[src/rtl/iobus_responder.sv]
// iobus_responder: memory-mapped I/O register window for a soft core.
// Switch/button inputs are synchronized, button rising edges and timer
// compare matches latch into a sticky STATUS register that drives a masked
// level interrupt. The compare timer is built only when IOBUS_TIMER_EN is
// defined; otherwise its offsets read 0 and STATUS[0] never sets.
module iobus_responder #(
  parameter logic [31:0] IO_BASE = 32'h1100_0000
) (
  input  logic        IO_CLOCK,
  input  logic        IO_RESET,
  input  logic [31:0] IOBUS_ADDR,
  input  logic [31:0] IOBUS_OUT,
  input  logic        IOBUS_WR,
  input  logic        IOBUS_RD,
  input  logic [15:0] SWITCHES,
  input  logic [3:0]  BUTTONS,
  output logic [31:0] IOBUS_IN,
  output logic [15:0] LEDS,
  output logic [15:0] SSEG_DATA,
  output logic        IO_INTR
);

  // Word indices within the 128-byte window
  localparam logic [4:0] W_SWITCHES = 5'h00;
  localparam logic [4:0] W_BUTTONS  = 5'h01;
  localparam logic [4:0] W_LEDS     = 5'h08;
  localparam logic [4:0] W_SSEG     = 5'h10;
  localparam logic [4:0] W_TCTRL    = 5'h18;
  localparam logic [4:0] W_TCOUNT   = 5'h19;
  localparam logic [4:0] W_TCMP     = 5'h1A;
  localparam logic [4:0] W_STATUS   = 5'h1B;
  localparam logic [4:0] W_IMASK    = 5'h1C;

  logic [31:0] offset;
  logic        in_win;
  logic [4:0]  widx;
  logic        wr_hit;
  logic        wr_leds, wr_sseg, wr_status, wr_imask;

  // Byte lanes are ignored: the address is word-aligned before the window test
  assign offset    = {IOBUS_ADDR[31:2], 2'b00} - IO_BASE;
  assign in_win    = (offset[31:7] == 25'd0);
  assign widx      = offset[6:2];
  assign wr_hit    = IOBUS_WR & in_win;
  assign wr_leds   = wr_hit & (widx == W_LEDS);
  assign wr_sseg   = wr_hit & (widx == W_SSEG);
  assign wr_status = wr_hit & (widx == W_STATUS);
  assign wr_imask  = wr_hit & (widx == W_IMASK);

  logic unused_bits;
  assign unused_bits = ^{IOBUS_ADDR[1:0], IOBUS_OUT[31:16], offset[1:0]};

  logic        tmr_set;
  logic [31:0] tctrl_rd, tcount_rd, tcmp_rd;

`ifdef IOBUS_TIMER_EN
  logic        wr_tctrl, wr_tcmp, tmr_match;
  logic [1:0]  tctrl_q, tctrl_d;
  logic [31:0] tcount_q, tcount_d, tcmp_q, tcmp_d;

  assign wr_tctrl  = wr_hit & (widx == W_TCTRL);
  assign wr_tcmp   = wr_hit & (widx == W_TCMP);
  assign tmr_match = tctrl_q[0] & (tcount_q == tcmp_q);
  assign tmr_set   = tmr_match;
  assign tctrl_rd  = {30'd0, tctrl_q};
  assign tcount_rd = tcount_q;
  assign tcmp_rd   = tcmp_q;

  // Timer next state: count, reload or stop on match; a TCTRL write wins
  always_comb begin
    tctrl_d  = tctrl_q;
    tcount_d = tcount_q;
    tcmp_d   = tcmp_q;
    if (tctrl_q[0]) begin
      if (tmr_match) begin
        if (tctrl_q[1]) tcount_d = 32'd0;
        else            tctrl_d[0] = 1'b0;
      end else begin
        tcount_d = tcount_q + 32'd1;
      end
    end
    if (wr_tctrl) begin
      tctrl_d = IOBUS_OUT[1:0];
      if (IOBUS_OUT[0] && !tctrl_q[0]) tcount_d = 32'd0;
    end
    if (wr_tcmp) tcmp_d = IOBUS_OUT;
  end

  // Timer registers; compare value resets to all-ones
  always_ff @(posedge IO_CLOCK or posedge IO_RESET) begin
    if (IO_RESET) begin
      tctrl_q  <= 2'd0;
      tcount_q <= 32'd0;
      tcmp_q   <= 32'hFFFF_FFFF;
    end else begin
      tctrl_q  <= tctrl_d;
      tcount_q <= tcount_d;
      tcmp_q   <= tcmp_d;
    end
  end
`else
  assign tmr_set   = 1'b0;
  assign tctrl_rd  = 32'd0;
  assign tcount_rd = 32'd0;
  assign tcmp_rd   = 32'd0;
`endif

  logic [15:0] sw_s1_q, sw_s1_d, sw_s2_q, sw_s2_d;
  logic [3:0]  btn_s1_q, btn_s1_d, btn_s2_q, btn_s2_d, btn_hist_q, btn_hist_d;
  logic [15:0] leds_q, leds_d, sseg_q, sseg_d;
  logic [4:0]  status_q, status_d, imask_q, imask_d;
  logic [31:0] rdata_q, rdata_d, rd_val;
  logic        intr_q, intr_d;
  logic [4:0]  status_clr;

  // Read mux over the current (pre-write) register contents
  always_comb begin
    rd_val = 32'd0;
    if (in_win) begin
      case (widx)
        W_SWITCHES: rd_val = {16'd0, sw_s2_q};
        W_BUTTONS:  rd_val = {28'd0, btn_s2_q};
        W_LEDS:     rd_val = {16'd0, leds_q};
        W_SSEG:     rd_val = {16'd0, sseg_q};
        W_TCTRL:    rd_val = tctrl_rd;
        W_TCOUNT:   rd_val = tcount_rd;
        W_TCMP:     rd_val = tcmp_rd;
        W_STATUS:   rd_val = {27'd0, status_q};
        W_IMASK:    rd_val = {27'd0, imask_q};
        default:    rd_val = 32'd0;
      endcase
    end
  end

  // Next state for synchronizers, writable registers, status and read data
  always_comb begin
    sw_s1_d    = SWITCHES;
    sw_s2_d    = sw_s1_q;
    btn_s1_d   = BUTTONS;
    btn_s2_d   = btn_s1_q;
    btn_hist_d = btn_s2_q;
    leds_d     = wr_leds  ? IOBUS_OUT[15:0] : leds_q;
    sseg_d     = wr_sseg  ? IOBUS_OUT[15:0] : sseg_q;
    imask_d    = wr_imask ? IOBUS_OUT[4:0]  : imask_q;
    status_clr = wr_status ? IOBUS_OUT[4:0] : 5'd0;
    // set events override a simultaneous write-one-to-clear
    status_d   = (status_q & ~status_clr) | {btn_s2_q & ~btn_hist_q, tmr_set};
    intr_d     = |(status_q & imask_q);
    rdata_d    = IOBUS_RD ? rd_val : rdata_q;
  end

  // State registers, all cleared asynchronously
  always_ff @(posedge IO_CLOCK or posedge IO_RESET) begin
    if (IO_RESET) begin
      sw_s1_q    <= 16'd0;
      sw_s2_q    <= 16'd0;
      btn_s1_q   <= 4'd0;
      btn_s2_q   <= 4'd0;
      btn_hist_q <= 4'd0;
      leds_q     <= 16'd0;
      sseg_q     <= 16'd0;
      status_q   <= 5'd0;
      imask_q    <= 5'd0;
      rdata_q    <= 32'd0;
      intr_q     <= 1'b0;
    end else begin
      sw_s1_q    <= sw_s1_d;
      sw_s2_q    <= sw_s2_d;
      btn_s1_q   <= btn_s1_d;
      btn_s2_q   <= btn_s2_d;
      btn_hist_q <= btn_hist_d;
      leds_q     <= leds_d;
      sseg_q     <= sseg_d;
      status_q   <= status_d;
      imask_q    <= imask_d;
      rdata_q    <= rdata_d;
      intr_q     <= intr_d;
    end
  end

  assign IOBUS_IN  = rdata_q;
  assign LEDS      = leds_q;
  assign SSEG_DATA = sseg_q;
  assign IO_INTR   = intr_q;

endmodule

[config.mk]
export PLATFORM = ihp-sg13g2
export DESIGN_NAME = iobus_responder
export DESIGN_NICKNAME = d
export VERILOG_FILES = /design/src/rtl/iobus_responder.sv
export SDC_FILE = /design/constraint.sdc
export NUM_CORES = 1
export LEC_CHECK = 0
export BUFFER_PORTS_ARGS = -buffer_cell sg13g2_buf_2
export CAP_MARGIN = 0
export CORE_UTILIZATION = 51
export DETAILED_ROUTE_END_ITERATION = 10
export MAX_ROUTING_LAYER = Metal4
export PLACE_DENSITY = 0.82
export SLEW_MARGIN = 40
export SYNTH_ARGS = -nofsm -noshare
export SYNTH_HDL_FRONTEND = slang
export SYNTH_SLANG_ARGS = --single-unit
[constraint.sdc]
create_clock -name IO_CLOCK -period 2.71 [get_ports IO_CLOCK]
set_input_delay 0.1355 -clock IO_CLOCK [delete_from_list [all_inputs] [get_ports IO_CLOCK]]
set_output_delay 0.1355 -clock IO_CLOCK [all_outputs]
set_load 0.02 [all_outputs]
# After elaboration in Yosys (flattened, before gate mapping)
# Index checks and enable logic that the tools add are counted.
# op_classes
n_addsub,1
n_mul,0
n_div,0
order_cmp,0
n_eq_ne,5
shift,0
n_mux,3
n_bitwise,11
n_reduce_logical,3
# op_table
cell,count
$pmux 16 s6,1
$sub 32x29->32 const B,1
$logic_not 25->1,1
$mux 16,1
$eq 5x5->1 const B,3
$and 5x5->5,2
$and 1x1->1,5
$eq 5x1->1 const B,1
$eq 5x4->1 const B,1
$logic_not 5->1,1
$mux 5,1
$not 5->5,1
$or 5x5->5,1
$reduce_or 5->1,1
$and 4x4->4,1
$not 4->4,1
# word_totals
ff_bits,119
latch_bits,0
ramBits,0
rom_bits,0
input_bits,88
output_inout_bits,65
elab_cells,34
mem_count,0

# Logic depth before layout (Yosys ltp)
# Gate-level depths: netlist (run 1).
# depth
word_depth,8
depth_mapped,7

# Worst setup path before layout (run 1)
# OpenSTA, ideal clock, no wires.
# synth_timing
kind,input -> register
start,input IOBUS_ADDR[7]
end,"register leds_q[12], in the netlist LEDS[12]"
setup_time_ns,0.119
arrival_ns,1.188
required_time_ns,2.591
path_slack_ns,1.403
path_stages,7
path_buffers,2
path_cell_list,nor4_2 nand4_1 nor4_2 nand3_1 buf_4 buf_16 mux2_1
# synth_between
elab_chain_cells,4
# synth_lines
item,line_no,rtl
start: declaration,11,"input logic [31:0] IOBUS_ADDR,"
$sub 32x29->32,41,"assign offset = {IOBUS_ADDR[31:2], 2'b00} - IO_BASE;"
$logic_not 25->1,42,assign in_win = (offset[31:7] == 25'd0);
$and 1x1->1,44,assign wr_hit = IOBUS_WR & in_win;
$and 1x1->1,45,assign wr_leds = wr_hit & (widx == W_LEDS);
end signal: assignment,172,leds_q <= leds_d;
end: declaration,110,"logic [15:0] leds_q, leds_d, sseg_q, sseg_d;"
# Every way passes these cells.
# A chain may end at the register's enable or synchronous reset.

# Worst setup path after layout (run 1)
# layout_timing
start,input IOBUS_ADDR[2]
end,"register leds_q[10], in the netlist LEDS[10]"
# layout_between
elab_chain_cells,4
# layout_lines
item,line_no
$sub 32x29->32 *,41
$logic_not 25->1,42
$and 1x1->1,44
$and 1x1->1 *,45
# Mark *: on every way between the ends. The rest lies on a longest branch, timed or not.

==> reports/results.txt, run 1 <==
YS warnings -> 1
Synth Register Bits -> 103
CP max-delay cell -> nand3_1
Sequential share of power -> 0.686
Port Buffers -> 118
Skew-Pair Late Insertion Delay -> 0.34 ns
Vias -> 3034
Vias per inst -> 5.94
Sw Pwr -> 0.427 mW
First-pass GRT wire length -> 22800 um
Initial antenna violation count -> 0
Clock Tree Buf Depth -> 2
Final Hold Viols -> 0
Total track usage -> 0.118
Final WL -> 15400 um
Pins Over Slew Limit -> 0
H-tree depth -> 4
Max_slew headroom -> 0.783
Crit path buf inv count -> 2
Clock Skews -> 0.00340 ns
Die extent in y -> 157 um
Share of cells above drive strength 1 -> 0.299
Worst r2r dst -> IOBUS_IN[2]
Post-route non-filler standard cell count -> 511
RSZ-0062 raised after global routing -> false
Largest net degree at the start of global routing -> 17
Leakage power -> 362 nW
Starting density of the core -> 0.532
Cells after DPL -> 451
Int Pwr -> 2.57 mW
Vias in the first global route -> 3216
CP peak stage delay -> 0.44 ns
Worst setup SP type -> input pin
Root Buffer -> buf_4
Flop-to-flop setup slack -> 1.88 ns
Switching Fraction -> 0.142
Arr. time, crit path -> 1.64 ns
Die Area -> 0.0245 mm2
Worst ir drop on vdd -> 3.95 mV
Remaining Overflow, GRT -> 0
N_diodes -> 0
# Post-CTS Setup Buffers -> 0
DR iter-0 viols -> 178
Residual DRC -> 0
Final setup violation count -> 0
Max Fclk -> 0.705 GHz
Resize count post-CTS -> 0
Cts bufs inserted -> 17
Clock network power share -> 0.271
Reg2reg start -> SSEG_DATA[2]
I/O Pins -> 153
Hold_sp -> IOBUS_RD
Area Overhead vs Synth -> 27.6%
Worst-path cell chain -> buf_2 -> or2_1 -> nor3_1 -> nand3_1 -> buf_1 -> mux2_2
Fillers -> 620
CTS sink cnt -> 103
Clock transition at the registers of the reported paths -> 0.03 ns
CP required -> 2.93 ns
Crit path max fanout -> 7
Hold Path End -> IOBUS_IN[12]
Register area share after synthesis -> 0.669
Crit share post-route -> 0.523
Slew @ Worst Pin -> 0.543 ns
Dpl hpwl -> 12100 um
Cells after synthesis -> 318
WS Path Type -> in -> reg
PwrDens -> 312 mW/mm2
Min cycle time layout -> 1.42 ns
Worst Hold Class -> in -> reg
Netlist cell types -> 27
Status -> finished with violations
GP Congestion -> 0.625
Register area -> 0.00505 mm2
Die width -> 157 um
Crit-path leading delay family -> simple AND/OR/NAND/NOR gates
Logic pwr share -> 0.043
Std-Cell Rows -> 31
Layout Nets -> 592
CTS tree -> built
Post-route antenna net violation count -> 0
Hold Path Depth -> 3
Synthesized area -> 0.00755 mm2
Reg2Reg Depth -> 5
Routed WL per cell -> 30.1 um
Syn_area_per_cell -> 23.7 um2
Post-route cell area -> 0.00963 mm2
Area after DPL -> 0.00863 mm2
Failing checks -> fanout limit
CORE AREA -> 0.0142 mm2
TritonRoute pass-1 iters -> 4
Multi-input logic area -> 0.00217 mm2
N_taps -> 0
Max-fanout violation count -> 1
Max_cap viols -> 0
Crit. End Element -> register
Final setup TNS -> 0 ns
Hold buffers post-CTS -> 29
==> routing by layer <==
layer   global-route usage  wire, um  up-vias
Metal2               0.224      8160     1383
Metal4             0.00112       653        0
Metal1                   -         -     1562
Metal3               0.128      6600       89
Metal5                   -         0        -
==> flip-flops by register name, indices dropped and copies added, names as in the netlist <==
| name | count |
|---|---|
| imask_q | 5 |
| LEDS | 16 |
| btn_hist_d | 4 |
| IO_INTR | 1 |
| SSEG_DATA | 16 |
| IOBUS_IN | 16 |
| sw_s2_q | 16 |
| sw_s1_q | 16 |
| btn_s1_q | 4 |
| status_q | 5 |
| btn_hist_q | 4 |
==> worst min-delay path: cells and delay by family <==
kind,cells,cell delay (ns)
AOI/OAI and AO/OA,1,0.07
and+or+nand+nor,1,0.05
buffers and inverters,1,0.08
==> worst max path at each step <==
stage	startpoint	endpoint	slack, ns	cells past startpoint
floorplan	IO_RESET	IOBUS_IN[0]	0.59	1
global placement	IOBUS_ADDR[31]	SSEG_DATA[14]	0.95	7
detailed placement	IOBUS_ADDR[7]	LEDS[10]	0.90	7
CTS	IOBUS_ADDR[2]	LEDS[10]	1.26	6
global route	IOBUS_ADDR[7]	LEDS[6]	1.15	7
finish	IOBUS_ADDR[2]	LEDS[10]	1.29	6
==> cells in the final DEF (no fill, tap or decap), types with 5 or more instances in the layout <==
cell type / n
buf_2: 119
dfrbpq_1: 103
dlygate4sd3_1: 34
buf_1: 29
nand2_1: 28
mux2_1: 27
nor2b_1: 20
a22oi_1: 20
tielo: 16
buf_8: 16
a21o_1: 15
inv_1: 12
mux2_2: 12
nand4_1: 8
nand2b_1: 8
o21ai_1: 7
nand3_1: 6
nor2_1: 5
nor4_2: 5
==> cell type report <==
class,count,area share
flip-flops and latches,103,0.524
multi-input cells,181,0.225
repair buffers,182,0.192
clock buffers,17,0.0407
tie cells,16,0.0121
clock inverters,9,0.00509
inverters,3,0.00170
==> cell usage after synthesis (all sizes together) <==
cell type	n	area [um2]
buf	30	310
nand2	28	203
a22oi	20	217
o21ai	7	63.5
and3	2	25.4
nand2b	8	72.6
and2	2	18.1
inv	3	16.3
mux2	39	729
tielo	1	7.26
a21oi	3	27.2
a221oi	3	43.5
and4	2	29.0
nand3	6	54.4
nor2b	20	181
nand4	8	87.1
nor2	5	36.3
or2	2	18.1
dfrbpq	103	5050
nor3	3	27.2
a21o	15	191
nor4	8	142
==> stage by stage <==
step           total power [mW]   util  setup slack, ns  hold WS [ns]
2_1_floorplan              2.13      -            0.595         0.168
3_3_place_gp               2.17  0.609            0.951         0.185
3_5_place_dp               2.18  0.609            0.903         0.184
4_1_cts                    3.01  0.674             1.26      0.000585
5_1_grt                    3.08  0.679             1.15       0.00415
6_report                   3.00  0.679             1.29        0.0304
==> power by group through the flow <==
stage	registers, mW	clock network, mW	logic [mW]
floorplan	2.09	0	0.0481
global route	2.06	0.884	0.141
finish	2.06	0.813	0.130
CTS	2.06	0.827	0.124
global placement	2.08	0	0.0941
detailed placement	2.08	0	0.0982
==> kinds of logic after synthesis <==
family | after synthesis | share of synthesized area
buffers and inverters | 33 | 0.0433
other | 1 | 0.000962
AND/OR/NAND/NOR | 94 | 0.119
multiplexers | 39 | 0.0967
AO/OA/AOI/OAI | 48 | 0.0718
flip-flops | 103 | 0.669
Note: power is estimated with default switching activity, not from simulation.
==> run 2: changes to the inputs <==
--- a/config.mk
+++ b/config.mk
@@ -5,12 +5,13 @@
 export SDC_FILE = /design/constraint.sdc
 export NUM_CORES = 1
 export LEC_CHECK = 0
+export ABC_AREA = 1
 export BUFFER_PORTS_ARGS = -buffer_cell sg13g2_buf_2
 export CAP_MARGIN = 0
 export CORE_UTILIZATION = 51
 export DETAILED_ROUTE_END_ITERATION = 10
 export MAX_ROUTING_LAYER = Metal4
-export PLACE_DENSITY = 0.82
+export PLACE_DENSITY = 0.81
 export SLEW_MARGIN = 40
 export SYNTH_ARGS = -nofsm -noshare
 export SYNTH_HDL_FRONTEND = slang
==> constraint.sdc (replaced) <==
create_clock -name IO_CLOCK -period 1.45 [get_ports IO_CLOCK]
set_input_delay 0.0725 -clock IO_CLOCK [delete_from_list [all_inputs] [get_ports IO_CLOCK]]
set_output_delay 0.0725 -clock IO_CLOCK [all_outputs]
set_load 0.02 [all_outputs]
==> run 2 against run 1 <==
Compared with the run above:
- the run still ends with fanout limit unresolved
- critical path type unchanged
- largest cell class unchanged
- highest routed layer unchanged
- sequential power up 85%
- total power rose by 87%
- worst setup slack worse by 0.96 ns
==> reports/results.txt, run 2 <==
GP Congestion -> 0.637 (+2.0%)
DR iter-0 viols -> 341 (+92%)
Most instantiated cells after synthesis -> 103 x dfrbpq_1, 87 x nand2_1, 45 x nor2_1, 40 x a21oi_1, 34 x nor3_1
Crit share post-route -> 0.768
CP peak stage delay -> 0.36 ns (-0.08 ns)
Clock Tree Buf Depth -> 2 (unchanged)
Post-route antenna net violation count -> 0 (unchanged)
Std-Cell Rows -> 32 (+3.2%)
Min cycle time layout -> 1.11 ns
Yosys top cell area share -> 0.627 (-0.0412)
Final WL -> 17300 um (+12%)
Top cells by area, synth -> dfrbpq_1 63%, nand2_1 7.9%, a21oi_1 4.5%
Sw Pwr -> 0.812 mW (+90%)
Multi-input logic area -> 0.00243 mm2 (+12%)
Clock transition at the registers of the reported paths -> 0.04 ns (about the same)
Skew-Pair Late Insertion Delay -> 0.34 ns (about the same)
Crit. End Element -> register
Vias in the first global route -> 3913 (+22%)
Logic pwr share -> 0.046 (+0.003)
WS Path Type -> in -> reg
CTS sink cnt -> 103 (unchanged)
CTS tree -> built
Worst-path cell chain -> dlygate4sd3_1 -> buf_2 -> inv_1 -> nor3_2 -> buf_1 -> nand2_1 -> o21ai_1
TritonRoute pass-1 iters -> 5 (+1)
Residual DRC -> 0 (unchanged)
Initial antenna violation count -> 0 (unchanged)
CORE AREA -> 0.0152 mm2 (+6.9%)
First-pass GRT wire length -> 26600 um (+17%)
CP required -> 1.65 ns (-1.28 ns)
Hold_ws -> 0.0665 ns (+0.0361 ns)
Int Pwr -> 4.79 mW (+86%)
Synth Flop Type -> dfrbpq_1
H-tree depth -> 4 (unchanged)
Remaining Overflow, GRT -> 0 (unchanged)
Total track usage -> 0.126 (+0.00797)
Die Area -> 0.0258 mm2 (+5.1%)
Die extent in y -> 161 um (+2.5%)
Area after DPL -> 0.00930 mm2 (+7.7%)
Syn_area_per_cell -> 17.6 um2 (-26%)
Share of cells above drive strength 1 -> 0.255 (-0.0443)
Leading area contributor after synthesis -> dfrbpq_1
Die width -> 161 um (+2.5%)
Layout Nets -> 759 (+28%)
Worst ir drop on vdd -> 9.45 mV (+140%)
N_diodes -> 0 (unchanged)
CP max-delay cell -> dlygate4sd3_1
Area Overhead vs Synth -> 28.6%
N_taps -> 0 (unchanged)
Sequential share of power -> 0.682 (-0.004)
Pins Over Slew Limit -> 0 (unchanged)
Final Hold Viols -> 0 (unchanged)
Switching Fraction -> 0.145 (+0.00254)
Vias per inst -> 5.79 (-2.5%)
Register area -> 0.00505 mm2 (unchanged)
Clock Skews -> 0.00373 ns (+0.000329 ns)
Dpl hpwl -> 13500 um (+11%)
Status -> finished with violations
Synth Register Bits -> 103 (unchanged)
I/O Pins -> 153 (unchanged)
Crit path buf inv count -> 4 (+2)
Starting density of the core -> 0.531 (-0.00173)
Post-route cell area -> 0.0103 mm2 (+7.4%)
Cts bufs inserted -> 17 (unchanged)
Leakage power -> 375 nW (+3.7%)
RSZ-0062 raised after global routing -> false
Commonest non-fill, non-tap cell in the layout -> buf_2
Crit-path leading delay family -> buffers and inverters
Final setup TNS -> 0 ns (unchanged)
Largest net degree at the start of global routing -> 17 (unchanged)
Crit path max fanout -> 7 (unchanged)
Max_slew headroom -> 0.862 (+0.0788)
Final setup violation count -> 0 (unchanged)
Slew @ Worst Pin -> 0.346 ns (-0.198 ns)
Max Fclk -> 0.899 GHz
Cells after synthesis -> 458 (+44%)
Vias -> 3924 (+29%)
Netlist cell types -> 24 (-11%)
Clock network power share -> 0.272 (about the same)
Register area share after synthesis -> 0.627 (-0.0412)
Root Buffer -> buf_4
Cell with the most instances after synthesis -> dfrbpq_1
Failing checks -> fanout limit
Synthesized area -> 0.00804 mm2 (+6.6%)
Worst Hold Class -> in -> reg
Arr. time, crit path -> 1.32 ns (-0.32 ns)
Most frequent cells in the layout -> 123 x buf_2, 103 x dfrbpq_1, 87 x nand2_1
Max_cap viols -> 0 (unchanged)
PwrDens -> 542 mW/mm2 (+74%)
Port Buffers -> 118 (unchanged)
Fillers -> 701 (+13%)
Worst setup SP type -> input pin
Routed WL per cell -> 25.5 um (-16%)
Resize count post-CTS -> 0 (unchanged)
YS warnings -> 1 (unchanged)
Max-fanout violation count -> 1 (unchanged)
==> run 2: tightest hold or removal path: stages <==
cell and delay, ns:
buf_2 0.07, inv_1 0.04, nor3_2 0.08, nand2_2 0.06, a21oi_1 0.06
==> run 2: logic make-up (layout without fill, tap and decap cells) <==
kind of cell,count (synthesis),count (layout),share of synthesized area
AOI/OAI and AO/OA,63,63,0.0726
DFF,103,103,0.627
and+or+nand+nor,222,222,0.230
other,1,16,0.000903
buffers and inverters,69,274,0.0688
==> run 2: worst paths after layout <==
check | from | endpoint | slack, ns | cells past startpoint
setup / recovery | IOBUS_RD | IOBUS_IN[10] | 0.34 | 7
hold / removal | IOBUS_ADDR[4] | imask_q[4] | 0.07 | 5
setup reg to reg | LEDS[2] | IOBUS_IN[2] | 0.75 | 6
hold reg to reg | sw_s1_q[0] | sw_s2_q[0] | 0.19 | 0
max in group asynchronous | IO_RESET | btn_hist_q[3] | 1.01 | 5
min in group asynchronous | IO_RESET | LEDS[1] | 0.11 | 3
==> run 2: routing by layer <==
metal / track usage / wire, um
Metal5: - / 0
Metal3: 0.136 / 7400
Metal4: 0.00403 / 1280
Metal2: 0.236 / 8580
==> run 2: final cells by class <==
cell class / count / share of cell area
sequential: 103 / 0.488
multi-input combinational: 285 / 0.235
timing repair buffer: 213 / 0.204
clock buffer: 17 / 0.0379
inverter: 35 / 0.0193
tie: 16 / 0.0112
clock inverter: 9 / 0.00474
==> run 2: repair_timing <==
item | CTS | global route
setup buffers | 0 | 0
hold endpoints to repair | 63 | 0
hold buffers | 37 | 0
==> run 2: power by group through the flow <==
stage	clock network [mW]	registers, mW	logic [mW]
after floorplan	0	3.86	0.0928
after global placement	0	3.86	0.185
after detailed placement	0	3.86	0.193
after CTS	1.55	3.82	0.256
after global routing	1.64	3.82	0.280
final	1.53	3.82	0.258
==> run 2: stage by stage <==
| step | utilization | total power [mW] | cells | setup WS [ns] |
|---|---|---|---|---|
| 2_1_floorplan | - | 3.95 | 473 | 0.269 |
| 3_3_place_gp | 0.614 | 4.04 | 615 | 0.229 |
| 3_5_place_dp | 0.614 | 4.05 | 615 | 0.171 |
| 4_1_cts | 0.682 | 5.62 | 678 | 0.341 |
| 5_1_grt | 0.682 | 5.74 | 678 | 0.223 |
| 6_report | 0.682 | 5.60 | 678 | 0.337 |
==> run 3: changes to the inputs <==
--- a/config.mk
+++ b/config.mk
@@ -8,10 +8,10 @@
 export ABC_AREA = 1
 export BUFFER_PORTS_ARGS = -buffer_cell sg13g2_buf_2
 export CAP_MARGIN = 0
-export CORE_UTILIZATION = 51
+export CORE_UTILIZATION = 46
 export DETAILED_ROUTE_END_ITERATION = 10
 export MAX_ROUTING_LAYER = Metal4
-export PLACE_DENSITY = 0.81
+export PLACE_DENSITY = 0.77
 export SLEW_MARGIN = 40
 export SYNTH_ARGS = -nofsm -noshare
 export SYNTH_HDL_FRONTEND = slang
==> constraint.sdc (replaced) <==
create_clock -name IO_CLOCK -period 0.9 [get_ports IO_CLOCK]
set_input_delay 0.045 -clock IO_CLOCK [delete_from_list [all_inputs] [get_ports IO_CLOCK]]
set_output_delay 0.045 -clock IO_CLOCK [all_outputs]
set_load 0.02 [all_outputs]
==> run 3 against run 2 <==
Compared with the run above:
- the flow still finishes with violations (fanout limit)
- sequential power is 61% higher
- worst setup slack worse by 0.29 ns
- combinational power is 70% higher
- die area is 8.4% higher
- hold slack worse by 0.025 ns
- largest power group unchanged
==> reports/results.txt, run 3 (synthesis gave the netlist of run 2 again) <==
N_diodes -> 0 (unchanged)
Crit-path leading delay family -> buffers and inverters
Total track usage -> 0.118 (-0.00871)
Area Overhead vs Synth -> 32.6%
Multi-input logic area -> 0.00243 mm2 (unchanged)
Final Hold Viols -> 0 (unchanged)
Resize count post-CTS -> 0 (unchanged)
Die extent in y -> 167 um (+4.1%)
Clock Skews -> 0.00326 ns (-0.000471 ns)
Cells after DPL -> 630 (+2.4%)
Post-route non-filler standard cell count -> 694 (+2.4%)
Max_slew headroom -> 0.901 (+0.0394)
DR iter-0 viols -> 203 (-40%)
Arr. time, crit path -> 1.06 ns (-0.26 ns)
Max_cap viols -> 0 (unchanged)
Clock network power share -> 0.269 (-0.003)
Min cycle time layout -> 0.857 ns
Initial antenna violation count -> 0 (unchanged)
Slew @ Worst Pin -> 0.247 ns (-0.0989 ns)
Status -> finished with violations
CP required -> 1.10 ns (-0.55 ns)
Leakage power -> 467 nW (+25%)
CTS tree -> built
Worst-path cell chain -> dlygate4sd3_1 -> buf_2 -> inv_1 -> nor3_2 -> buf_1 -> buf_2 -> nand2_1 -> o21ai_1
Cts bufs inserted -> 17 (unchanged)
Switching Fraction -> 0.142 (-0.00277)
Clock transition at the registers of the reported paths -> 0.04 ns (about the same)
CP max-delay cell -> dlygate4sd3_1
Std-Cell Rows -> 34 (+6.3%)
Vias in the first global route -> 3882 (-0.79%)
I/O Pins -> 153 (unchanged)
Sequential share of power -> 0.682 (about the same)
Sw Pwr -> 1.28 mW (+58%)
Layout Nets -> 775 (+2.1%)
Int Pwr -> 7.74 mW (+62%)
Vias -> 3819 (-2.7%)
GP Congestion -> 0.708 (+11%)
Vias per inst -> 5.50 (-4.9%)
Dpl hpwl -> 13600 um (+0.75%)
N_taps -> 0 (unchanged)
First-pass GRT wire length -> 26800 um (+0.95%)
Share of cells above drive strength 1 -> 0.293 (+0.0373)
Logic pwr share -> 0.049 (+0.003)
CORE AREA -> 0.0169 mm2 (+12%)
H-tree depth -> 4 (unchanged)
CTS sink cnt -> 103 (unchanged)
WS Path Type -> in -> reg
Root Buffer -> buf_4
Hold_ws -> 0.0413 ns (-0.0252 ns)
Most used cell along the critical path -> buf_2
Max Fclk -> 1.17 GHz
Starting density of the core -> 0.476 (-0.0549)
Final setup violation count -> 0 (unchanged)
Most frequent cells in the layout -> 138 x buf_2, 103 x dfrbpq_1, 87 x nand2_1
Die Area -> 0.0280 mm2 (+8.4%)
Worst Hold Class -> in -> async
Port Buffers -> 118 (unchanged)
Routed WL per cell -> 24.8 um (-2.5%)
Pins Over Slew Limit -> 0 (unchanged)
Largest net degree at the start of global routing -> 17 (unchanged)
Worst ir drop on vdd -> 11.8 mV (+25%)
Clock Tree Buf Depth -> 2 (unchanged)
Max-fanout violation count -> 1 (unchanged)
Crit path max fanout -> 7 (unchanged)
PwrDens -> 846 mW/mm2 (+56%)
Die width -> 167 um (+4.1%)
Post-route antenna net violation count -> 0 (unchanged)
Worst setup SP type -> input pin
Crit path buf inv count -> 5 (+1)
Register area -> 0.00505 mm2 (unchanged)
Crit. End Element -> register
Residual DRC -> 0 (unchanged)
Skew-Pair Late Insertion Delay -> 0.34 ns (about the same)
Remaining Overflow, GRT -> 0 (unchanged)
Failing checks -> fanout limit
CP peak stage delay -> 0.36 ns (about the same)
Final WL -> 17200 um (-0.20%)
TritonRoute pass-1 iters -> 4 (-1)
RSZ-0062 raised after global routing -> true
Crit share post-route -> 0.952
Fillers -> 843 (+20%)
Commonest non-fill, non-tap cell in the layout -> buf_2
-- run 3: changes by cell type in the layout (fill, tap and decap cells not counted), sizes merged --
cell | before | now
buf | 193 | 209
-- run 3: cell type report --
| cell class | count | area share |
|---|---|---|
| Multi-Input combinational cell | 285 | 0.228 |
| Sequential cell | 103 | 0.473 |
| Clock inverter | 9 | 0.00459 |
| Tie cell | 16 | 0.0109 |
| Clock buffer | 17 | 0.0368 |
| Inverter | 35 | 0.0191 |
| Timing Repair Buffer | 229 | 0.227 |
-- run 3: through the flow --
step	worst slack [ns]	util	setup TNS, ns	total power, mW	area [um2]
4_1_cts	0.0704	0.630	0	9.07	10700
6_report	0.0434	0.631	0	9.02	10700
2_1_floorplan	0.0572	-	0	6.36	8160
3_5_place_dp	-0.201	0.568	-8.05	6.55	9610
5_1_grt	-0.0124	0.631	-0.0179	9.27	10700
3_3_place_gp	-0.165	0.568	-5.90	6.54	9610
-- run 3: repair_timing --
| item | CTS | global route |
|---|---|---|
| endpoints found under the hold margin | 65 | 0 |
| setup endpoints to repair | 0 | 2 |
| setup buffers | 0 | 1 |
| hold buffers | 37 | 0 |
-- run 3: path summary, 6_finish.rpt --
kind | from | to | slack, ns | depth (start not counted)
max in group asynchronous | IO_RESET | SSEG_DATA[9] | 0.61 | 4
hold reg to reg | sw_s1_q[13] | sw_s2_q[13] | 0.19 | 0
min in group IO_CLOCK | IOBUS_WR | LEDS[1] | 0.10 | 6
setup reg to reg | status_q[2] | IOBUS_IN[2] | 0.22 | 6
hold / removal | IO_RESET | status_q[1] | 0.04 | 3
setup / recovery | IOBUS_RD | IOBUS_IN[14] | 0.04 | 8
-- run 3: per-layer routing --
metal / wire length, um / GRT usage / up-vias / part of all wire
Metal1: - / - / 1998 / -
Metal2: 9140 / 0.223 / 1698 / 0.53
Metal3: 7280 / 0.125 / 123 / 0.42
Metal4: 798 / 0.00261 / 0 / 0.046
Metal5: 0 / - / - / 0
-- run 3: power groups by stage --
stage          Sequential [mW]  Clock, mW  Combinational, mW
2_1_floorplan             6.21          0              0.150
3_3_place_gp              6.21          0              0.324
3_5_place_dp              6.22          0              0.336
4_1_cts                   6.15       2.48              0.437
5_1_grt                   6.15       2.64              0.476
6_report                  6.15       2.43              0.438
-- run 3: worst register-to-register path, stage by stage (launching register included) --
cell	delay, ns
dfrbpq_1	0.21
nand2_1	0.05
o21ai_1	0.05
nor2_1	0.07
nand2_1	0.10
nand2_1	0.05
nand2_1	0.04
